This design was run with a modified .lib file in place of the original IHP SG13G2 PDK's. Gate delays, capacitances and power were changed (see the excerpt below), so these are not the results of the original IHP SG13G2. The PDK's .lef, .gds and wire RC files are unchanged.

[src/rtl/if_id_pkg.sv]
// rtl/if_id_pkg.sv - shared types and instruction field positions for the fetch-to-decode stage
package if_id_pkg;

    localparam int INSTR_W  = 32;

    localparam int IMM_MSB  = 11;
    localparam int IMM_LSB  = 0;
    localparam int RD_MSB   = 15;
    localparam int RD_LSB   = 12;
    localparam int RN_MSB   = 19;
    localparam int RN_LSB   = 16;
    localparam int OP_MSB   = 27;
    localparam int OP_LSB   = 26;
    localparam int COND_MSB = 31;
    localparam int COND_LSB = 28;

    typedef enum logic [1:0] {
        EMPTY = 2'd0,
        ONE   = 2'd1,
        FULL  = 2'd2
    } state_t;

endpackage

[src/rtl/skid_buf2.sv]
// rtl/skid_buf2.sv - generic 2-entry valid/ready skid buffer with synchronous flush
module skid_buf2
    import if_id_pkg::*;
#(
    parameter int W = 64
) (
    input  logic         clk,
    input  logic         reset,
    input  logic         flush,
    input  logic [W-1:0] s_tdata,
    input  logic         s_tvalid,
    output logic         s_tready,
    output logic [W-1:0] m_tdata,
    output logic         m_tvalid,
    input  logic         m_tready
);

    state_t       state, state_nxt;
    logic [W-1:0] head, head_nxt;
    logic [W-1:0] tail, tail_nxt;
    logic         push, pop;

    // Handshake qualifiers come from registered state only, so downstream
    // back-pressure never reaches the upstream ready combinationally.
    assign s_tready = (state != FULL);
    assign m_tvalid = (state != EMPTY);
    assign m_tdata  = head;

    assign push = s_tvalid & s_tready;
    assign pop  = m_tvalid & m_tready;

    always_comb begin
        state_nxt = state;
        head_nxt  = head;
        tail_nxt  = tail;
        if (flush) begin
            state_nxt = EMPTY;
        end else begin
            case (state)
                EMPTY: begin
                    if (push) begin
                        state_nxt = ONE;
                        head_nxt  = s_tdata;
                    end
                end
                ONE: begin
                    if (push && pop) begin
                        head_nxt = s_tdata;
                    end else if (push) begin
                        state_nxt = FULL;
                        tail_nxt  = s_tdata;
                    end else if (pop) begin
                        state_nxt = EMPTY;
                    end
                end
                FULL: begin
                    if (pop) begin
                        state_nxt = ONE;
                        head_nxt  = tail;
                    end
                end
                default: state_nxt = EMPTY;
            endcase
        end
    end

    // Data registers are not cleared on pop or flush; consumers gate on m_tvalid.
    always_ff @(posedge clk or posedge reset) begin
        if (reset) begin
            state <= EMPTY;
            head  <= '0;
            tail  <= '0;
        end else begin
            state <= state_nxt;
            head  <= head_nxt;
            tail  <= tail_nxt;
        end
    end

endmodule

[src/rtl/if_id_skid_stage.sv]
// rtl/if_id_skid_stage.sv - fetch-to-decode skid stage with field split; IF_ID_PERF_CNT_EN enables the stall counter
module if_id_skid_stage
    import if_id_pkg::*;
#(
    parameter int PC_W = 32
) (
    input  logic               clk,
    input  logic               reset,
    input  logic               Flush,
    input  logic [INSTR_W-1:0] InstrIn,
    input  logic [PC_W-1:0]    PCIn,
    input  logic               InstrValid,
    output logic               InstrReady,
    output logic               DecValid,
    input  logic               DecReady,
    output logic [INSTR_W-1:0] Instr,
    output logic [PC_W-1:0]    PCOut,
    output logic [11:0]        Imm,
    output logic [3:0]         Rd,
    output logic [3:0]         Rn,
    output logic [1:0]         Op,
    output logic [3:0]         Cond,
    output logic [31:0]        StallCount
);

    localparam int ENTRY_W = PC_W + INSTR_W;

    logic [ENTRY_W-1:0] head;

    skid_buf2 #(
        .W(ENTRY_W)
    ) u_buf (
        .clk      (clk),
        .reset    (reset),
        .flush    (Flush),
        .s_tdata  ({PCIn, InstrIn}),
        .s_tvalid (InstrValid),
        .s_tready (InstrReady),
        .m_tdata  (head),
        .m_tvalid (DecValid),
        .m_tready (DecReady)
    );

    assign Instr = head[INSTR_W-1:0];
    assign PCOut = head[ENTRY_W-1:INSTR_W];

    // Fields are raw slices; sign/zero extension belongs to the immediate extender.
    assign Imm  = Instr[IMM_MSB:IMM_LSB];
    assign Rd   = Instr[RD_MSB:RD_LSB];
    assign Rn   = Instr[RN_MSB:RN_LSB];
    assign Op   = Instr[OP_MSB:OP_LSB];
    assign Cond = Instr[COND_MSB:COND_LSB];

`ifdef IF_ID_PERF_CNT_EN
    logic [31:0] stall_cnt;

    // Saturating; only reset clears it so stalls survive pipeline flushes.
    always_ff @(posedge clk or posedge reset) begin
        if (reset) begin
            stall_cnt <= '0;
        end else if (DecValid && !DecReady && (stall_cnt != 32'hFFFF_FFFF)) begin
            stall_cnt <= stall_cnt + 32'd1;
        end
    end

    assign StallCount = stall_cnt;
`else
    assign StallCount = 32'd0;
`endif

endmodule

[config.mk]
export PLATFORM = ihp-sg13g2
export DESIGN_NAME = if_id_skid_stage
export DESIGN_NICKNAME = d
export VERILOG_FILES = /design/src/rtl/if_id_pkg.sv /design/src/rtl/skid_buf2.sv /design/src/rtl/if_id_skid_stage.sv
export SDC_FILE = /design/constraint.sdc
export NUM_CORES = 1
export LEC_CHECK = 0
export BUFFER_PORTS_ARGS = -buffer_cell sg13g2_buf_2
export CAP_MARGIN = 20
export CORE_MARGIN = 22
export CORE_UTILIZATION = 25
export CTS_CLUSTER_SIZE = 7
export DETAILED_ROUTE_END_ITERATION = 6
export LIB_FILES = /design/modified/sg13g2_stdcell_typ_1p20V_25C.lib
export PLACE_DENSITY = 0.52
export SYNTH_ARGS = -nofsm -noshare
export SYNTH_HDL_FRONTEND = slang
export SYNTH_HIERARCHICAL = 1
export SYNTH_SLANG_ARGS = --single-unit
[constraint.sdc]
create_clock -name clk -period 5.2 [get_ports clk]
set_input_delay 0.52 -clock clk [delete_from_list [all_inputs] [get_ports clk]]
set_output_delay 0.52 -clock clk [all_outputs]
set_load 0.1 [all_outputs]
[ihp-sg13g2_excerpts/config.mk]
# Excerpt of ihp-sg13g2/config.mk
# A value set with ?= is a default, which the design's own settings replace.
export DONT_USE_CELLS += \
sg13g2_lgcp_1 \
sg13g2_sighold \
sg13g2_slgcp_1 \
sg13g2_dfrbp_2
export MIN_ROUTING_LAYER    ?= Metal2
export MAX_ROUTING_LAYER    ?= Metal5
[ihp-sg13g2_excerpts/tech.lef]
# Excerpt of ihp-sg13g2/lef/sg13g2_tech.lef
LAYER Metal1
  TYPE ROUTING ;
  DIRECTION HORIZONTAL ;
  PITCH 0.42 ;
  WIDTH 0.16 ;
END Metal1
LAYER Metal2
  TYPE ROUTING ;
  DIRECTION VERTICAL ;
  PITCH 0.48 ;
  WIDTH 0.20 ;
END Metal2
LAYER Metal3
  TYPE ROUTING ;
  DIRECTION HORIZONTAL ;
  PITCH 0.42 ;
  WIDTH 0.20 ;
END Metal3
LAYER Metal4
  TYPE ROUTING ;
  DIRECTION VERTICAL ;
  PITCH 0.48 ;
  WIDTH 0.20 ;
END Metal4
LAYER Metal5
  TYPE ROUTING ;
  DIRECTION HORIZONTAL ;
  PITCH 0.42 ;
  WIDTH 0.20 ;
END Metal5
# Excerpt of ihp-sg13g2/lef/sg13g2_stdcell.lef
SITE CoreSite
  CLASS CORE ;
  SIZE 0.48 BY 3.78 ;
END CoreSite
[ihp-sg13g2_excerpts/setRC.tcl]
# Excerpt of ihp-sg13g2/setRC.tcl
# kohm/um and pF/um, for estimates until the routed wires are extracted.
set_layer_rc -layer Metal2 -resistance 2.53519E-03 -capacitance 1.69121E-04
set_layer_rc -layer Metal3 -resistance 1.54329E-03 -capacitance 1.82832E-04
set_layer_rc -layer Metal4 -resistance 6.31424E-04 -capacitance 1.66454E-04
set_layer_rc -layer Metal5 -resistance 6.84051E-04 -capacitance 8.57431E-05
set_wire_rc -signal -resistance 2.07259E-03 -capacitance 1.73072E-04
set_wire_rc -clock -resistance 2.48603E-03 -capacitance 1.44812E-04
[ihp-sg13g2_excerpts/modified/cells.lib]
/* Modified .lib (not the original IHP SG13G2 values) */
/* Excerpt of the modified library that the flow read. It holds, for a selection of cell families,
   the type with the most instances after synthesis (run 1). Some cells of the worst setup path
   after synthesis (run 1) are included. Delay tables are given for some arcs of that path, cut to
   the rows and columns near its slews and loads. The other tables are samples, cut to their first
   index points. Everything else is left out. */
/* /design/modified/sg13g2_stdcell_typ_1p20V_25C.lib (modified) */
library (sg13g2_stdcell_typ_1p20V_25C) {
  delay_model : table_lookup;
  capacitive_load_unit (1,pf);
  leakage_power_unit : "1pW";
  time_unit : "1ns";
  voltage_unit : "1V";
  input_threshold_pct_fall : 50;
  input_threshold_pct_rise : 50;
  nom_voltage : 1.2;
  output_threshold_pct_fall : 50;
  output_threshold_pct_rise : 50;
  slew_lower_threshold_pct_fall : 20;
  slew_lower_threshold_pct_rise : 20;
  slew_upper_threshold_pct_fall : 80;
  slew_upper_threshold_pct_rise : 80;
  power_lut_template (POWER_7x7ds1) {
    variable_1 : input_transition_time;
    variable_2 : total_output_net_capacitance;
  }
  lu_table_template (TIMING_DELAY_7x7ds1) {
    variable_1 : input_net_transition;
    variable_2 : total_output_net_capacitance;
  }
  power_lut_template (passive_POWER_7x1ds1) {
    variable_1 : input_transition_time;
  }
  cell (sg13g2_a21oi_1) {
    area : 9.072;
    cell_leakage_power : 109.898;
    pin (Y) {
      direction : "output";
      function : "!((A1*A2)+B1)";
      max_capacitance : 0.3;
      timing () {
        related_pin : "A1";
        timing_sense : negative_unate;
        timing_type : combinational;
        cell_rise (TIMING_DELAY_7x7ds1) {
          index_1 ("0.0186, 0.0966, 0.174");
          index_2 ("0.001, 0.0234, 0.039");
          values ( \
            "0.0426883, 0.16262, 0.24455", \
            "0.0661095, 0.192157, 0.274473", \
            "0.0789303, 0.216991, 0.300355" \
          );
        }
      }
    }
    pin (A1) {
      direction : "input";
      capacitance : 0.00334545;
    }
    pin (A2) {
      direction : "input";
      capacitance : 0.00338493;
    }
    pin (B1) {
      direction : "input";
      capacitance : 0.0031949;
    }
  }
  cell (sg13g2_and2_1) {
    area : 9.072;
    cell_leakage_power : 214.672;
    pin (X) {
      direction : "output";
      function : "(A*B)";
      max_capacitance : 0.3;
      timing () {
        related_pin : "A";
        timing_sense : positive_unate;
        timing_type : combinational;
        cell_rise (TIMING_DELAY_7x7ds1) {
          index_1 ("0.0186, 0.0966");
          index_2 ("0.001, 0.0234");
          values ( \
            "0.0656345, 0.133731", \
            "0.0975023, 0.166563" \
          );
        }
      }
    }
    pin (A) {
      direction : "input";
      capacitance : 0.00300022;
    }
    pin (B) {
      direction : "input";
      capacitance : 0.00299262;
    }
  }
  cell (sg13g2_buf_1) {
    area : 7.2576;
    cell_leakage_power : 189.745;
    pin (X) {
      direction : "output";
      function : "A";
      max_capacitance : 0.3;
      timing () {
        related_pin : "A";
        timing_sense : positive_unate;
        timing_type : combinational;
        cell_rise (TIMING_DELAY_7x7ds1) {
          index_1 ("0.3294, 0.6408");
          index_2 ("0.039, 0.0648, 0.108");
          values ( \
            "0.302809, 0.39089, 0.53853", \
            "0.359304, 0.447274, 0.594364" \
          );
        }
      }
      internal_power () {
        related_pin : "A";
        rise_power (POWER_7x7ds1) {
          index_1 ("0.0186, 0.0966, 0.174");
          index_2 ("0.001, 0.0234, 0.039");
          values ( \
            "0.00782876, 0.00839046, 0.00837603", \
            "0.00745698, 0.00791738, 0.0080226", \
            "0.00750902, 0.00784677, 0.00785858" \
          );
        }
      }
    }
    pin (A) {
      direction : "input";
      capacitance : 0.00226339;
    }
  }
  cell (sg13g2_dfrbpq_1) {
    area : 48.9888;
    cell_leakage_power : 653.46;
    pin (Q) {
      direction : "output";
      function : "IQ";
      max_capacitance : 0.3;
      timing () {
        related_pin : "CLK";
        timing_sense : non_unate;
        timing_type : rising_edge;
        cell_rise (TIMING_DELAY_7x7ds1) {
          index_1 ("0.0186, 0.0966");
          index_2 ("0.0648, 0.108, 0.18");
          values ( \
            "0.400723, 0.542978, 0.779999", \
            "0.445829, 0.588178, 0.825349" \
          );
        }
      }
    }
    pin (CLK) {
      direction : "input";
      capacitance : 0.00315744;
      internal_power () {
        rise_power (passive_POWER_7x1ds1) {
          index_1 ("0.0186, 0.0966");
          values ( \
            "0.0124829, 0.0120464" \
          );
        }
      }
    }
    pin (D) {
      direction : "input";
      capacitance : 0.00161837;
    }
    pin (RESET_B) {
      direction : "input";
      capacitance : 0.00579879;
    }
    ff (IQ,IQN) {
      clear : "RESET_B'";
      clocked_on : "CLK";
      next_state : "D";
    }
  }
  cell (sg13g2_inv_1) {
    area : 5.4432;
    cell_leakage_power : 69.3035;
    pin (Y) {
      direction : "output";
      function : "!(A)";
      max_capacitance : 0.3;
      timing () {
        related_pin : "A";
        timing_sense : negative_unate;
        timing_type : combinational;
        cell_rise (TIMING_DELAY_7x7ds1) {
          index_1 ("0.0186, 0.0966, 0.174");
          index_2 ("0.001, 0.0234, 0.039");
          values ( \
            "0.0242663, 0.100178, 0.151202", \
            "0.0470034, 0.150307, 0.203364", \
            "0.058362, 0.190015, 0.24926" \
          );
        }
      }
    }
    pin (A) {
      direction : "input";
      capacitance : 0.00246601;
    }
  }
  cell (sg13g2_mux2_1) {
    area : 18.144;
    cell_leakage_power : 490.215;
    pin (X) {
      direction : "output";
      function : "(!S*A0)+(S*A1)";
      max_capacitance : 0.3;
      timing () {
        related_pin : "A0";
        timing_sense : positive_unate;
        timing_type : combinational;
        cell_rise (TIMING_DELAY_7x7ds1) {
          index_1 ("0.0186, 0.0966");
          index_2 ("0.001, 0.0234, 0.039");
          values ( \
            "0.0660981, 0.125182, 0.16232", \
            "0.0958103, 0.155173, 0.192392" \
          );
        }
      }
      internal_power () {
        related_pin : "S";
        rise_power (POWER_7x7ds1) {
          index_1 ("0.0186, 0.0966");
          index_2 ("0.001, 0.0234, 0.039");
          values ( \
            "0.00953061, 0.00993024, 0.00995911", \
            "0.0094347, 0.00981407, 0.00987539" \
          );
        }
      }
    }
    pin (A0) {
      direction : "input";
      capacitance : 0.00230786;
    }
    pin (A1) {
      direction : "input";
      capacitance : 0.00239423;
    }
    pin (S) {
      direction : "input";
      capacitance : 0.00419176;
    }
  }
  cell (sg13g2_nand2_2) {
    area : 10.8864;
    cell_leakage_power : 316.372;
    pin (Y) {
      direction : "output";
      function : "!(A*B)";
      max_capacitance : 0.6;
      timing () {
        related_pin : "A";
        timing_sense : negative_unate;
        timing_type : combinational;
        cell_rise (TIMING_DELAY_7x7ds1) {
          index_1 ("0.0186, 0.0966, 0.174");
          index_2 ("0.001, 0.0468");
          values ( \
            "0.0171736, 0.0728222", \
            "0.0327364, 0.108656", \
            "0.040256, 0.136889" \
          );
        }
      }
    }
    pin (A) {
      direction : "input";
      capacitance : 0.00581528;
    }
    pin (B) {
      direction : "input";
      capacitance : 0.00594166;
    }
  }
  cell (sg13g2_nor2b_2) {
    area : 12.7008;
    cell_leakage_power : 212.46;
    pin (Y) {
      direction : "output";
      function : "!(A+!B_N)";
      max_capacitance : 0.6;
      timing () {
        related_pin : "A";
        timing_sense : negative_unate;
        timing_type : combinational;
        cell_rise (TIMING_DELAY_7x7ds1) {
          index_1 ("0.0186, 0.0966, 0.174");
          index_2 ("0.001, 0.0468");
          values ( \
            "0.0402457, 0.218663", \
            "0.0672099, 0.264938", \
            "0.0808312, 0.308927" \
          );
        }
      }
    }
    pin (A) {
      direction : "input";
      capacitance : 0.00589852;
    }
    pin (B_N) {
      direction : "input";
      capacitance : 0.00278769;
    }
  }
  cell (sg13g2_o21ai_1) {
    area : 9.072;
    cell_leakage_power : 206.423;
    pin (Y) {
      direction : "output";
      function : "!((A1+A2)*B1)";
      max_capacitance : 0.3;
      timing () {
        related_pin : "A1";
        timing_sense : negative_unate;
        timing_type : combinational;
        cell_rise (TIMING_DELAY_7x7ds1) {
          index_1 ("0.0186, 0.0966");
          index_2 ("0.001, 0.0234, 0.039");
          values ( \
            "0.0534732, 0.178902, 0.264787", \
            "0.0762786, 0.204826, 0.290938" \
          );
        }
      }
    }
    pin (A1) {
      direction : "input";
      capacitance : 0.00320297;
    }
    pin (A2) {
      direction : "input";
      capacitance : 0.00317357;
    }
    pin (B1) {
      direction : "input";
      capacitance : 0.00304915;
    }
  }
  cell (sg13g2_or2_1) {
    area : 9.072;
    cell_leakage_power : 113.746;
    pin (X) {
      direction : "output";
      function : "(A+B)";
      max_capacitance : 0.3;
      timing () {
        related_pin : "A";
        timing_sense : positive_unate;
        timing_type : combinational;
        cell_rise (TIMING_DELAY_7x7ds1) {
          index_1 ("0.0186, 0.0966, 0.174");
          index_2 ("0.001, 0.0234");
          values ( \
            "0.0715857, 0.155373", \
            "0.118784, 0.203236", \
            "0.149221, 0.234777" \
          );
        }
      }
    }
    pin (A) {
      direction : "input";
      capacitance : 0.00199969;
    }
    pin (B) {
      direction : "input";
      capacitance : 0.00186067;
    }
  }
  cell (sg13g2_tielo) {
    area : 7.2576;
    cell_leakage_power : 75.2024;
    pin (L_LO) {
      direction : "output";
      function : "0";
    }
  }
}
(results with the modified .lib)
# --- Word-level counts from Yosys, hierarchy flattened ---
# Index checks and enable logic that the tools add are counted.
classes:
  n_eq_ne: 10
  n_mux: 11
  bitwise_logic: 4
  n_reduce_logical: 7
op_table:
  columns: ["cell", "n"]
  rows:
  - ["64-bit 2-to-1 mux", 3]
  - ["64-bit case mux with 3 select lines", 1]
  - ["2-bit 2-to-1 mux", 6]
  - ["4-bit AND reduction", 2]
  - ["2-bit by 1-bit inequality test with 1-bit output, second input constant", 3]
  - ["3-bit by 2-bit inequality test with 1-bit output, second input constant", 2]
  - ["2-bit case mux with 3 select lines", 1]
  - ["5-bit AND reduction", 1]
  - ["4-bit by 2-bit inequality test with 1-bit output, second input constant", 1]
  - ["3-bit inequality test, second input constant", 1]
  - ["3-bit nonzero test", 1]
  - ["1-bit AND", 2]
  - ["2-bit by 1-bit equality test with 1-bit output, second input constant", 1]
  - ["2-bit equality test, second input constant", 1]
  - ["2-bit zero test", 1]
  - ["2-bit inequality test, second input constant", 1]
  - ["1-bit inverter", 2]
  - ["2-bit nonzero test", 1]
  - ["1-bit logical AND", 1]
totals:
  reg_bits: 130
  inputBits: 69
  word_cells: 35

# --- Depth between registers and ports, before layout ---
# Gate-level depths: netlist (run 1).
depth:
  ltp_word: 7
  ltp_mapped: 6

# --- Modules after synthesis ---
# Netlist (run 1), hierarchy kept.
modules_own_cells:
  columns: ["module", "n_inst", "cells_each", "area_per_inst_um2", "seq_area_each_um2"]
  rows:
  - ["skid_buf2", 1, 361, 10706.8, 6368.5]
  - ["if_id_skid_stage", 1, 59, 428.2, 0.0]

# --- Worst setup path before layout (run 1) ---
# OpenSTA, ideal clock, no wires.
synth_path:
  path_kind: "register to output"
  startpoint: "register u_buf.head[0] (netlist: u_buf/m_tdata[0])"
  endpoint: "output Instr[0]"
  arrival_ns: 1.065
  slack_ns: 3.615
  stages_incl_launch_ff: 2
  n_path_buf: 1
  path_cell_list: "dfrbpq_1 -> buf_1"
synth_rtl:
  columns: ["item", "line", "rtl"]
  rows:
  - ["start, declared", "skid_buf2.sv:19", "logic [W-1:0] head, head_nxt;"]
  - ["start signal, assigned", "skid_buf2.sv:75", "head <= head_nxt;"]
  - ["end, declared", "if_id_skid_stage.sv:16", "output logic [INSTR_W-1:0] Instr,"]
# No word-level cell between the ends.

# --- Final worst setup path (run 1) ---
layout_path:
  startpoint: "register u_buf.state[1]"
  endpoint: "register u_buf.tail[28]"
layout_between:
  elab_chain_cells: 5
  elab_cells_between_ends: 8
layout_lines:
  columns: ["item", "line", "rtl"]
  rows:
  - ["start, declared", "skid_buf2.sv:18", "state_t state, state_nxt;"]
  - ["start signal, assigned", "skid_buf2.sv:74", "state <= state_nxt;"]
  - ["2-bit inequality test or 2-bit nonzero test (tied branches)", "skid_buf2.sv:25, skid_buf2.sv:26", null]
  - ["1-bit AND (on tied branches)", "skid_buf2.sv:29, skid_buf2.sv:30", null]
  - ["1-bit logical AND", "skid_buf2.sv:47", "if (push && pop) begin"]
  - ["1-bit inverter (no line)", null, null]
  - ["4-bit AND reduction (no line) *", null, null]
  - ["end signal, assigned", "skid_buf2.sv:76", "tail <= tail_nxt;"]
  - ["end, declared", "skid_buf2.sv:20", "logic [W-1:0] tail, tail_nxt;"]
# Every way passes the cells marked *; elsewhere a longest branch is shown, timed or not.
# A chain may end at the register's enable or synchronous reset.

# --- Cells and area after synthesis (run 1), for the excerpt's cell types ---
synth_cells_by_type:
  columns: ["cell_type", "n", "area_um2"]
  rows:
  - ["mux2_1", 192, 3483.6]
  - ["dfrbpq_1", 130, 6368.5]
  - ["buf_1", 60, 435.5]
  - ["nand2_2", 2, 21.8]
  - ["a21oi_1", 2, 18.1]
  - ["and2_1", 2, 18.1]
  - ["o21ai_1", 2, 18.1]
  - ["or2_1", 2, 18.1]
  - ["inv_1", 2, 10.9]
  - ["nor2b_2", 1, 12.7]
  - ["tielo", 1, 7.3]
  - ["other types (8)", 24, 722.1]
  - ["total", 420, 11135.0]

# --- Worst setup path after synthesis (run 1), arc by arc ---
# OpenSTA, ideal clock, no wires.
synth_launch:
  path_kind: "register to output"
  launch_clk_at_ns: 0.0000
synth_path_arcs:
  columns: ["cell_type", "pins", "edges", "in_slew_ns", "load_cap_pF", "cell_delay_ns", "out_arrival_ns"]
  rows:
  - ["dfrbpq_1", "CLK -> Q", "rise -> rise", 0.0000, 0.1046, 0.5211, 0.5211]
  - ["buf_1", "A -> X", "rise -> rise", 0.5102, 0.1000, 0.5437, 1.0648]
synth_path_end:
  arrival_ns: 1.0648
  t_required_ns: 4.6800
  slack_ns: 3.6152

(results with the modified .lib)
==> results.ini, run 1 <==
[floorplan]
io_pins = 193
coreArea_um2 = 43800
fp.dieArea_um2 = 65000
fp-row-count = 55
die_h_um = 255
nWellTaps = 0
die_x_um = 255
initial_core_util_pct = 25.4

[min_path]
hold_class = in -> reg
min_to = u_buf/state[0]$_DFFE_PP0P_
worstHoldStart = Flush
hold_depth = 2

[clock_tree]
clkTransAtPathRegs_ns = 0.03
cts_tree = done
numCtsBuffers = 49
cts-resized-gates = 0
clk_latency_ns = 0.46
htree_levels = 5
root_buffer = buf_8
cts_sinks = 130
cts_setup_buffers = 0
cts.hold.buffers_added = 0
cts_max_path_buffers = 3

[place]
placed_cells = 579
place_area_um2 = 12000
numPortBuffers = 160
place_hpwl_mm = 17.8
gp_congestion = 0.590

[logic_synthesis]
synth.avg_cell_area_um2 = 26.5
synth_warnings = 4
yosysUniqueCellTypes = 19
netlist_area_um2 = 11100
yosysSeqAreaShare_pct = 57.2
synth_cells = 420
synth.ff_latch_count = 130

[timing]
rsz0062_at_grt = no
tightest_slew_ns = 0.316
max_freq_mhz = 496
period_share_pct = 38.8
relSlewSlack_pct = 87.4
setup_violations = 0
slew_viol_final = 0
drv_fanout = 1
finalCriticalPeriod_ns = 2.02
hold_violations = 0
skew_ns = 0.00697
setup_tns_ns = 0

[worst_setup_path]
r2r_start = u_buf/state[1]$_DFFE_PP0P_
slowest_delay_ns = 0.36
cp-end-kind = flip-flop
reg2reg_to = u_buf/tail[28]$_DFFE_PP0P_
worst-path-max-fanout = 8
reg2reg_depth = 7
worstSetupPathType = reg -> reg
path_cells = nor2b_2, nand2_2, nor2_2, buf_1, buf_1, buf_1, mux2_1
crit_top_cell = buf_1
reg2reg_slack_ns = 3.18
cp_slowest_cell = buf_1
cp.arrival_ns = 2.34
crit_required_ns = 5.52
cp-start-kind = flip-flop

[pwr]
pwr_density_cell_nw_per_um2 = 334
p_leak_nw = 2660
ir_drop_mv = 3.05

[final_layout]
final_util_pct = 31.0
drive_gt1_share_pct = 34.3
fin_area_um2 = 13600
antenna_cells = 0
stdcell_count = 630
syn_to_final_growth_pct = 21.9
layout.nets = 699

[grt]
grt_pass1_vias = 4270
grt_pass1_wl_mm = 33.5
grt-ovfl-total = 0
grt_max_degree = 17
antenna_found_initial = 0
grt_usage_pct = 4.68

[outcome]
violations = fanout limit
status = finished with violations

[routing]
drt_first_pass_iters = 4
final_antenna_net_count = 0
wl_per_cell_um = 35.8
vias = 3579
wirelength_mm = 22.6
drc = 0
drt-initial-drc-count = 110
via_per_inst = 5.68

[job]
maxCapViolCount = 0

## per-stage QoR
| stage | setup slack [ns] | total power, mW | hold WS, ns |
|---|---|---|---|
| after floorplan | 1.36 | 2.74 | 0.318 |
| after CTS | 3.10 | 4.57 | 0.205 |
| final | 3.18 | 4.54 | 0.242 |
| after detailed placement | 2.75 | 2.90 | 0.329 |
| after global placement | 2.83 | 2.89 | 0.327 |
| after global routing | 2.96 | 4.67 | 0.213 |
## cells in the final DEF (no fill, tap or decap), types with 2 or more instances in the layout
cell type  Yosys  routed
dfrbpq_1     130     130
buf_1         60      47
buf_4          0       2
a21oi_1        2       2
mux2_1       192     192
tielo          1      32
and2_1         2       2
o21ai_1        2       2
nand2_2        2       2
or2_1          2       2
buf_16        13      16
buf_2          4     160
buf_8          2      33
inv_1          2       2
## per-layer routing
metal,global-route usage [%],vias up,wire length (um)
Metal1,-,1906,-
Metal2,11.1,1667,11800
Metal4,0,0,14
Metal3,7.94,6,10700
Metal5,0,-,0
## worst max-delay path, delay by kind of cell, from the launching register on
family,cells,cell delay (ns)
buffers and inverters,3,0.96
and+or+nand+nor,3,0.46
DFF,1,0.27
muxes,1,0.18
## power breakdown
group	internal [mW]	switching, mW
registers	1.87	0.0803
logic	0.273	0.654
clock network	1.27	0.387
## logic make-up (layout without fill, tap and decap cells)
group	count (synthesis)	in the layout	synth area share, %
flip-flops	130	130	57.2
AND/OR/NAND/NOR	11	11	0.945
buffers and inverters	81	260	10.1
AO/OA/AOI/OAI	5	5	0.456
multiplexers	192	192	31.3
other	1	32	0.0652
## worst max path at each step
stage / end / from / slack (ns)
final: u_buf/tail[28]$_DFFE_PP0P_ / u_buf/state[1]$_DFFE_PP0P_ / 3.18
after global routing: u_buf/tail[28]$_DFFE_PP0P_ / u_buf/state[1]$_DFFE_PP0P_ / 2.96
after CTS: u_buf/tail[28]$_DFFE_PP0P_ / u_buf/state[1]$_DFFE_PP0P_ / 3.10
after detailed placement: u_buf/tail[30]$_DFFE_PP0P_ / InstrValid / 2.75
after global placement: u_buf/tail[30]$_DFFE_PP0P_ / InstrValid / 2.83
after floorplan: u_buf/m_tdata[0]$_DFFE_PP0P_ / reset / 1.36
## layout make-up
cell class | instances | area [um2]
Fill cell | 2813 | 30200
Tie cell | 32 | 232
Sequential cell | 130 | 6370
Multi-Input combinational cell | 208 | 3640
Timing Repair Buffer | 207 | 1790
Clock buffer | 51 | 1530
Inverter | 2 | 10.9
## state kept, by name, summed over array words and instances (netlist names)
signal / count
u_buf/m_tdata: 64
u_buf/state: 2
u_buf/tail: 64
## synthesized netlist by cell type (all sizes together)
cell	n	share of area (%)
a21oi	3	0.29
inv	2	0.098
or2	2	0.16
nor2b	2	0.20
mux2	192	31
o21ai	2	0.16
dfrbpq	130	57
and2	2	0.16
nor2	2	0.16
buf	79	10
nand2	3	0.26
tielo	1	0.065
Power figures use the tool's default switching activity.
==> run 2, diff against run 1 <==
--- a/config.mk
+++ b/config.mk
@@ -5,6 +5,7 @@
 export SDC_FILE = /design/constraint.sdc
 export NUM_CORES = 1
 export LEC_CHECK = 0
+export ABC_AREA = 1
 export BUFFER_PORTS_ARGS = -buffer_cell sg13g2_buf_2
 export CAP_MARGIN = 20
 export CORE_MARGIN = 22
@@ -12,7 +13,7 @@
 export CTS_CLUSTER_SIZE = 7
 export DETAILED_ROUTE_END_ITERATION = 6
 export LIB_FILES = /design/modified/sg13g2_stdcell_typ_1p20V_25C.lib
-export PLACE_DENSITY = 0.52
+export PLACE_DENSITY = 0.51
 export SYNTH_ARGS = -nofsm -noshare
 export SYNTH_HDL_FRONTEND = slang
 export SYNTH_HIERARCHICAL = 1
==> constraint.sdc (replaced) <==
create_clock -name clk -period 1.9 [get_ports clk]
set_input_delay 0.19 -clock clk [delete_from_list [all_inputs] [get_ports clk]]
set_output_delay 0.19 -clock clk [all_outputs]
set_load 0.1 [all_outputs]
(results with the modified .lib)
==> run 2 against run 1 <==
  * The run still ends with fanout limit unresolved
  * Non-clock buffer count grew 123
  * Clock-buffer cell count is the same
  * Die area grew 9.0%
  * Sequential power grew to 2.9 times the previous value
  * Global-route usage grew 0.53 points
  * Total power grew to 3.0 times the previous value
  * Largest cell class unchanged
  * Highest routed layer unchanged
==> results.ini, run 2 <==
[grt]
grt_pass1_vias = 6048
grt_pass1_wl_mm = 41.6
grt_max_degree = 17
grt-ovfl-total = 0
grt_usage_pct = 5.20
antenna_found_initial = 0

[floorplan]
die_x_um = 266
io_pins = 193
initial_core_util_pct = 25.4
die_h_um = 266
fp.dieArea_um2 = 70900
coreArea_um2 = 48600
fp-row-count = 58
nWellTaps = 0

[outcome]
violations = fanout limit
status = finished with violations

[timing]
setup_tns_ns = 0
skew_ns = 0.00866
hold_violations = 0
finalCriticalPeriod_ns = 1.65
tightest_slew_ns = 0.324
relSlewSlack_pct = 87.1
setup_violations = 0
period_share_pct = 86.8
slew_viol_final = 0
max_freq_mhz = 606
drv_fanout = 1
rsz0062_at_grt = no

[job]
maxCapViolCount = 0

[logic_synthesis]
synth_most_common_cell = nand2_1
ys.flop_type = dfrbpq_1
yosysSeqAreaShare_pct = 51.6
synth_top_cell_area_share_pct = 51.6
yosysTopAreaCell = dfrbpq_1
netlist_area_um2 = 12300
yosysUniqueCellTypes = 17
synth.ff_latch_count = 130
synthTopCellsByCount = nand2_1 (268), inv_1 (132), dfrbpq_1 (130)
synth.avg_cell_area_um2 = 14.6
synth_warnings = 4
synth_cells = 846
ys_top_cells_by_area = dfrbpq_1 (52%), nand2_1 (16%), o21ai_1 (9.5%)

[final_layout]
n_fill_cell = 3260
layout_common_cells = nand2_1 (268), buf_2 (167), inv_1 (131)
fin_area_um2 = 16000
layout.nets = 1219
syn_to_final_growth_pct = 30.0
antenna_cells = 0
drive_gt1_share_pct = 20.2
final_common_cell = nand2_1

[pwr]
p_leak_nw = 2840
ir_drop_mv = 8.33
pwr_density_cell_nw_per_um2 = 858
totalPowerFinal_mw = 13.8

[worst_setup_path]
cp-end-kind = output pin
crit_required_ns = 1.71
slowest_delay_ns = 0.31
cp_top_family = buffers and inverters
cp.arrival_ns = 1.46
worst-path-max-fanout = 8
crit_top_cell = buf_2
cp-start-kind = flip-flop
cp_slowest_cell = buf_2
path_cells = inv_2, nand2_2, buf_2, buf_2
cp_num_buf_inv = 3
worstSetupPathType = reg -> out

[clock_tree]
cts_tree = done
cts_sinks = 130
numCtsBuffers = 49
clkTransAtPathRegs_ns = 0.03
root_buffer = buf_8
htree_levels = 5
clk_latency_ns = 0.47
cts_max_path_buffers = 3
cts-resized-gates = 0

[routing]
drc = 0
wl_per_cell_um = 24.4
final_antenna_net_count = 0
drt-initial-drc-count = 171
wirelength_mm = 28.0
via_per_inst = 5.01
drt_first_pass_iters = 5
vias = 5756

[place]
numPortBuffers = 160
gp_congestion = 0.523
place_hpwl_mm = 21.8
place_area_um2 = 13400

[min_path]
hold_class = in -> reg

[run 2: power breakdown]
part	switching, mW	internal [mW]
sequential	0.277	5.39
clock	1.09	3.48
combinational	2.60	0.925
total	3.97	9.79
[run 2: kinds of logic (layout without fill, tap and decap cells)]
| group | after synthesis | count (layout) | share of synthesized area [%] |
|---|---|---|---|
| other | 1 | 32 | 0.0588 |
| flip-flops | 130 | 130 | 51.6 |
| AND/OR/NAND/NOR | 341 | 341 | 21.2 |
| buffers and inverters | 244 | 517 | 17.6 |
| AO/OA/AOI/OAI | 130 | 130 | 9.55 |
[run 2: worst register-to-register path, stage delays in order (launching register included)]
cell	delay, ns
dfrbpq_1	0.26
inv_4	0.06
nand2_2	0.05
o21ai_1	0.16
buf_1	0.33
buf_1	0.31
nand3_1	0.11
nand2_1	0.04
[run 2: cell type report]
| type | instances | area, um2 | area share, % |
|---|---|---|---|
| Timing Repair Buffer | 330 | 3360 | 20.9 |
| Tie cell | 32 | 232 | 1.45 |
| Inverter | 136 | 760 | 4.74 |
| Clock buffer | 51 | 1530 | 9.55 |
| Multi-Input combinational cell | 471 | 3790 | 23.6 |
| Sequential cell | 130 | 6370 | 39.7 |
[run 2: per-layer routing]
metal / GRT usage (%) / routed length [um]
Metal2: 12.8 / 15500
Metal5: 0 / 0
Metal4: 0.0805 / 233
Metal3: 8.36 / 12300
[run 2: stage by stage]
stage	hold WS, ns	setup WS (ns)	utilization, %	cells
floorplan	0.290	0.642	-	877
global placement	0.299	0.414	27.6	1033
detailed placement	0.303	0.372	27.6	1033
CTS	0.0632	0.212	33.0	1150
global route	0.122	0.105	33.0	1150
finish	0.0906	0.250	33.0	1150
[run 2: what timing repair did]
item | CTS | global route
endpoints found under the hold margin | 129 | 0
setup buffers | 0 | 0
hold buffers | 66 | 0
[run 2: worst paths after layout]
| kind | depth (start not counted) | endpoint | start | slack (ns) |
|---|---|---|---|---|
| hold reg to reg | 2 | u_buf/tail[11]$_DFFE_PP0P_ | u_buf/tail[11]$_DFFE_PP0P_ | 0.31 |
| min in group asynchronous | 3 | u_buf/tail[10]$_DFFE_PP0P_ | reset | 0.16 |
| max in group asynchronous | 4 | u_buf/tail[46]$_DFFE_PP0P_ | reset | 1.19 |
| hold / removal | 7 | u_buf/state[0]$_DFFE_PP0P_ | InstrValid | 0.09 |
| setup reg to reg | 7 | u_buf/m_tdata[8]$_DFFE_PP0P_ | u_buf/state[1]$_DFFE_PP0P_ | 0.45 |
| setup / recovery | 4 | InstrReady | u_buf/state[0]$_DFFE_PP0P_ | 0.25 |
==> run 3, diff against run 2 <==
--- a/config.mk
+++ b/config.mk
@@ -5,15 +5,14 @@
 export SDC_FILE = /design/constraint.sdc
 export NUM_CORES = 1
 export LEC_CHECK = 0
-export ABC_AREA = 1
-export BUFFER_PORTS_ARGS = -buffer_cell sg13g2_buf_2
+export BUFFER_PORTS_ARGS = -buffer_cell sg13g2_buf_4
 export CAP_MARGIN = 20
 export CORE_MARGIN = 22
 export CORE_UTILIZATION = 25
 export CTS_CLUSTER_SIZE = 7
 export DETAILED_ROUTE_END_ITERATION = 6
 export LIB_FILES = /design/modified/sg13g2_stdcell_typ_1p20V_25C.lib
-export PLACE_DENSITY = 0.51
+export PLACE_DENSITY = 0.52
 export SYNTH_ARGS = -nofsm -noshare
 export SYNTH_HDL_FRONTEND = slang
 export SYNTH_HIERARCHICAL = 1
(results with the modified .lib)
==> run 3 against run 2 <==
  * The flow still finishes with violations (fanout limit)
  * Setup slack improved by 0.15 ns
  * Sequential share of layout area rose by 0.45 points
  * Non-clock buffer count fell by 34
  * Register-to-register slack about the same
  * Fmax grew 9.9%
  * Largest cell class unchanged
  * Highest routed layer unchanged
==> results.ini, run 3 (synthesis results as in run 1) <==
[timing]
skew_ns = 0.00443
finalCriticalPeriod_ns = 1.50
drv_fanout = 1
hold_violations = 0
fin_hold_ws_ns = 0.0563
max_freq_mhz = 666
tightest_slew_ns = 0.334
relSlewSlack_pct = 86.7
slew_viol_final = 0
rsz0062_at_grt = no
setup_violations = 0
setup_tns_ns = 0
worst_slack_ns = 0.400
period_share_pct = 79.0

[final_layout]
syn_to_final_growth_pct = 42.5
multiInputGateArea_um2 = 3640
final_util_pct = 36.2
stdcell_count = 719
regArea_um2 = 6370
antenna_cells = 0
layout.nets = 788
layout_common_cells = mux2_1 (192), buf_4 (165), dfrbpq_1 (130)
n_fill_cell = 2638
drive_gt1_share_pct = 32.8
fin_area_um2 = 15900
final_common_cell = mux2_1

[grt]
antenna_found_initial = 0
grt_usage_pct = 5.03
grt_max_degree = 17
grt-ovfl-total = 0
grt_pass1_vias = 4652
grt_pass1_wl_mm = 36.4

[place]
placed_cells = 601
pre_cts_ws_ns = 0.335
place_area_um2 = 13200
gp_congestion = 0.586
place_hpwl_mm = 18.5
numPortBuffers = 160

[routing]
vias = 3866
via_per_inst = 5.38
drt_first_pass_iters = 4
wirelength_mm = 24.0
wl_per_cell_um = 33.3
final_antenna_net_count = 0
drt-initial-drc-count = 113
drc = 0

[outcome]
status = finished with violations
violations = fanout limit

[worst_setup_path]
crit_path_end = u_buf/tail[20]$_DFFE_PP0P_
cp-start-kind = primary input
reg2reg_depth = 8
cp.depth = 9
cp_slowest_cell = dlygate4sd3_1
crit_start = Flush
r2r_start = u_buf/state[1]$_DFFE_PP0P_
reg2reg_slack_ns = 0.44
cp_top_family = buffers and inverters
cp_num_buf_inv = 6
slowest_delay_ns = 0.48
path_cells = dlygate4sd3_1, buf_4, or2_1, nor2_2, buf_4, buf_2, buf_1, buf_1, mux2_1
reg2reg_to = u_buf/tail[20]$_DFFE_PP0P_
cp.arrival_ns = 1.83
worst-path-max-fanout = 8
worstSetupPathType = in -> reg
crit_required_ns = 2.23
cp-end-kind = flip-flop

[floorplan]
die_x_um = 255
fp.dieArea_um2 = 65000
fp-row-count = 55
coreArea_um2 = 43800
nWellTaps = 0
die_h_um = 255
initial_core_util_pct = 25.4
io_pins = 193

[pwr]
p_leak_nw = 2570
pwr_density_cell_nw_per_um2 = 811
totalPowerFinal_mw = 12.9
ir_drop_mv = 11.7

[job]
maxCapViolCount = 0

[clock_tree]
clk_latency_ns = 0.47
cts_tree = done
htree_levels = 5
cts_sinks = 130
clkTransAtPathRegs_ns = 0.03
root_buffer = buf_8
cts_max_path_buffers = 3
numCtsBuffers = 49
cts_setup_buffers = 0

[min_path]
hold_class = in -> reg
hold_depth = 4

## run 3: changes by cell type in the layout (fill, tap and decap cells not counted), sizes merged, moves of 2 or more
cell,change
mux2,+192
buf,-35
nor2b,+2
inv,-134
nand3,-67
o21ai,-127
nand2,-268
or2,+2
a21oi,+2
and2,+2
nand4,-2
## run 3: power breakdown
group / total (mW) / internal (mW) / switching [mW]
clock network: 4.54 / 3.48 / 1.06
logic: 2.97 / 1.16 / 1.81
registers: 5.37 / 5.13 / 0.241
total: 12.9 / 9.77 / 3.11
## run 3: worst min-delay path by stage
stage	startpoint	end	slack, ns
after global placement	u_buf/tail[42]$_DFFE_PP0P_	u_buf/tail[42]$_DFFE_PP0P_	0.33
after global routing	InstrValid	u_buf/state[1]$_DFFE_PP0P_	0.03
after CTS	reset	u_buf/m_tdata[4]$_DFFE_PP0P_	0.007
after floorplan	Flush	u_buf/state[0]$_DFFE_PP0P_	0.26
after detailed placement	u_buf/tail[32]$_DFFE_PP0P_	u_buf/tail[32]$_DFFE_PP0P_	0.33
final	InstrValid	u_buf/state[1]$_DFFE_PP0P_	0.06
## run 3: metal layers
metal	GRT usage [%]	routed length (um)	vias up
Metal5	0	0	-
Metal3	8.79	11400	3
Metal2	11.6	12500	1767
Metal1	-	-	2096
Metal4	0	15	0
## run 3: timing repair
item,CTS,global route
resized for setup,0,0
hold endpoints to repair,128,1
hold buffers,66,1
## run 3: cell type report
cell class | instances | share of cell area (%)
repair buffers | 296 | 25.7
multi-input cells | 208 | 22.9
flip-flops and latches | 130 | 40.1
inverters | 2 | 0.103
tie cells | 32 | 1.46
clock buffers | 51 | 9.66
## run 3: tightest hold or removal path, cell delays in order
cell     delay [ns]
buf_4          0.08
nor2b_2        0.12
nand2_2        0.04
a21oi_1        0.05
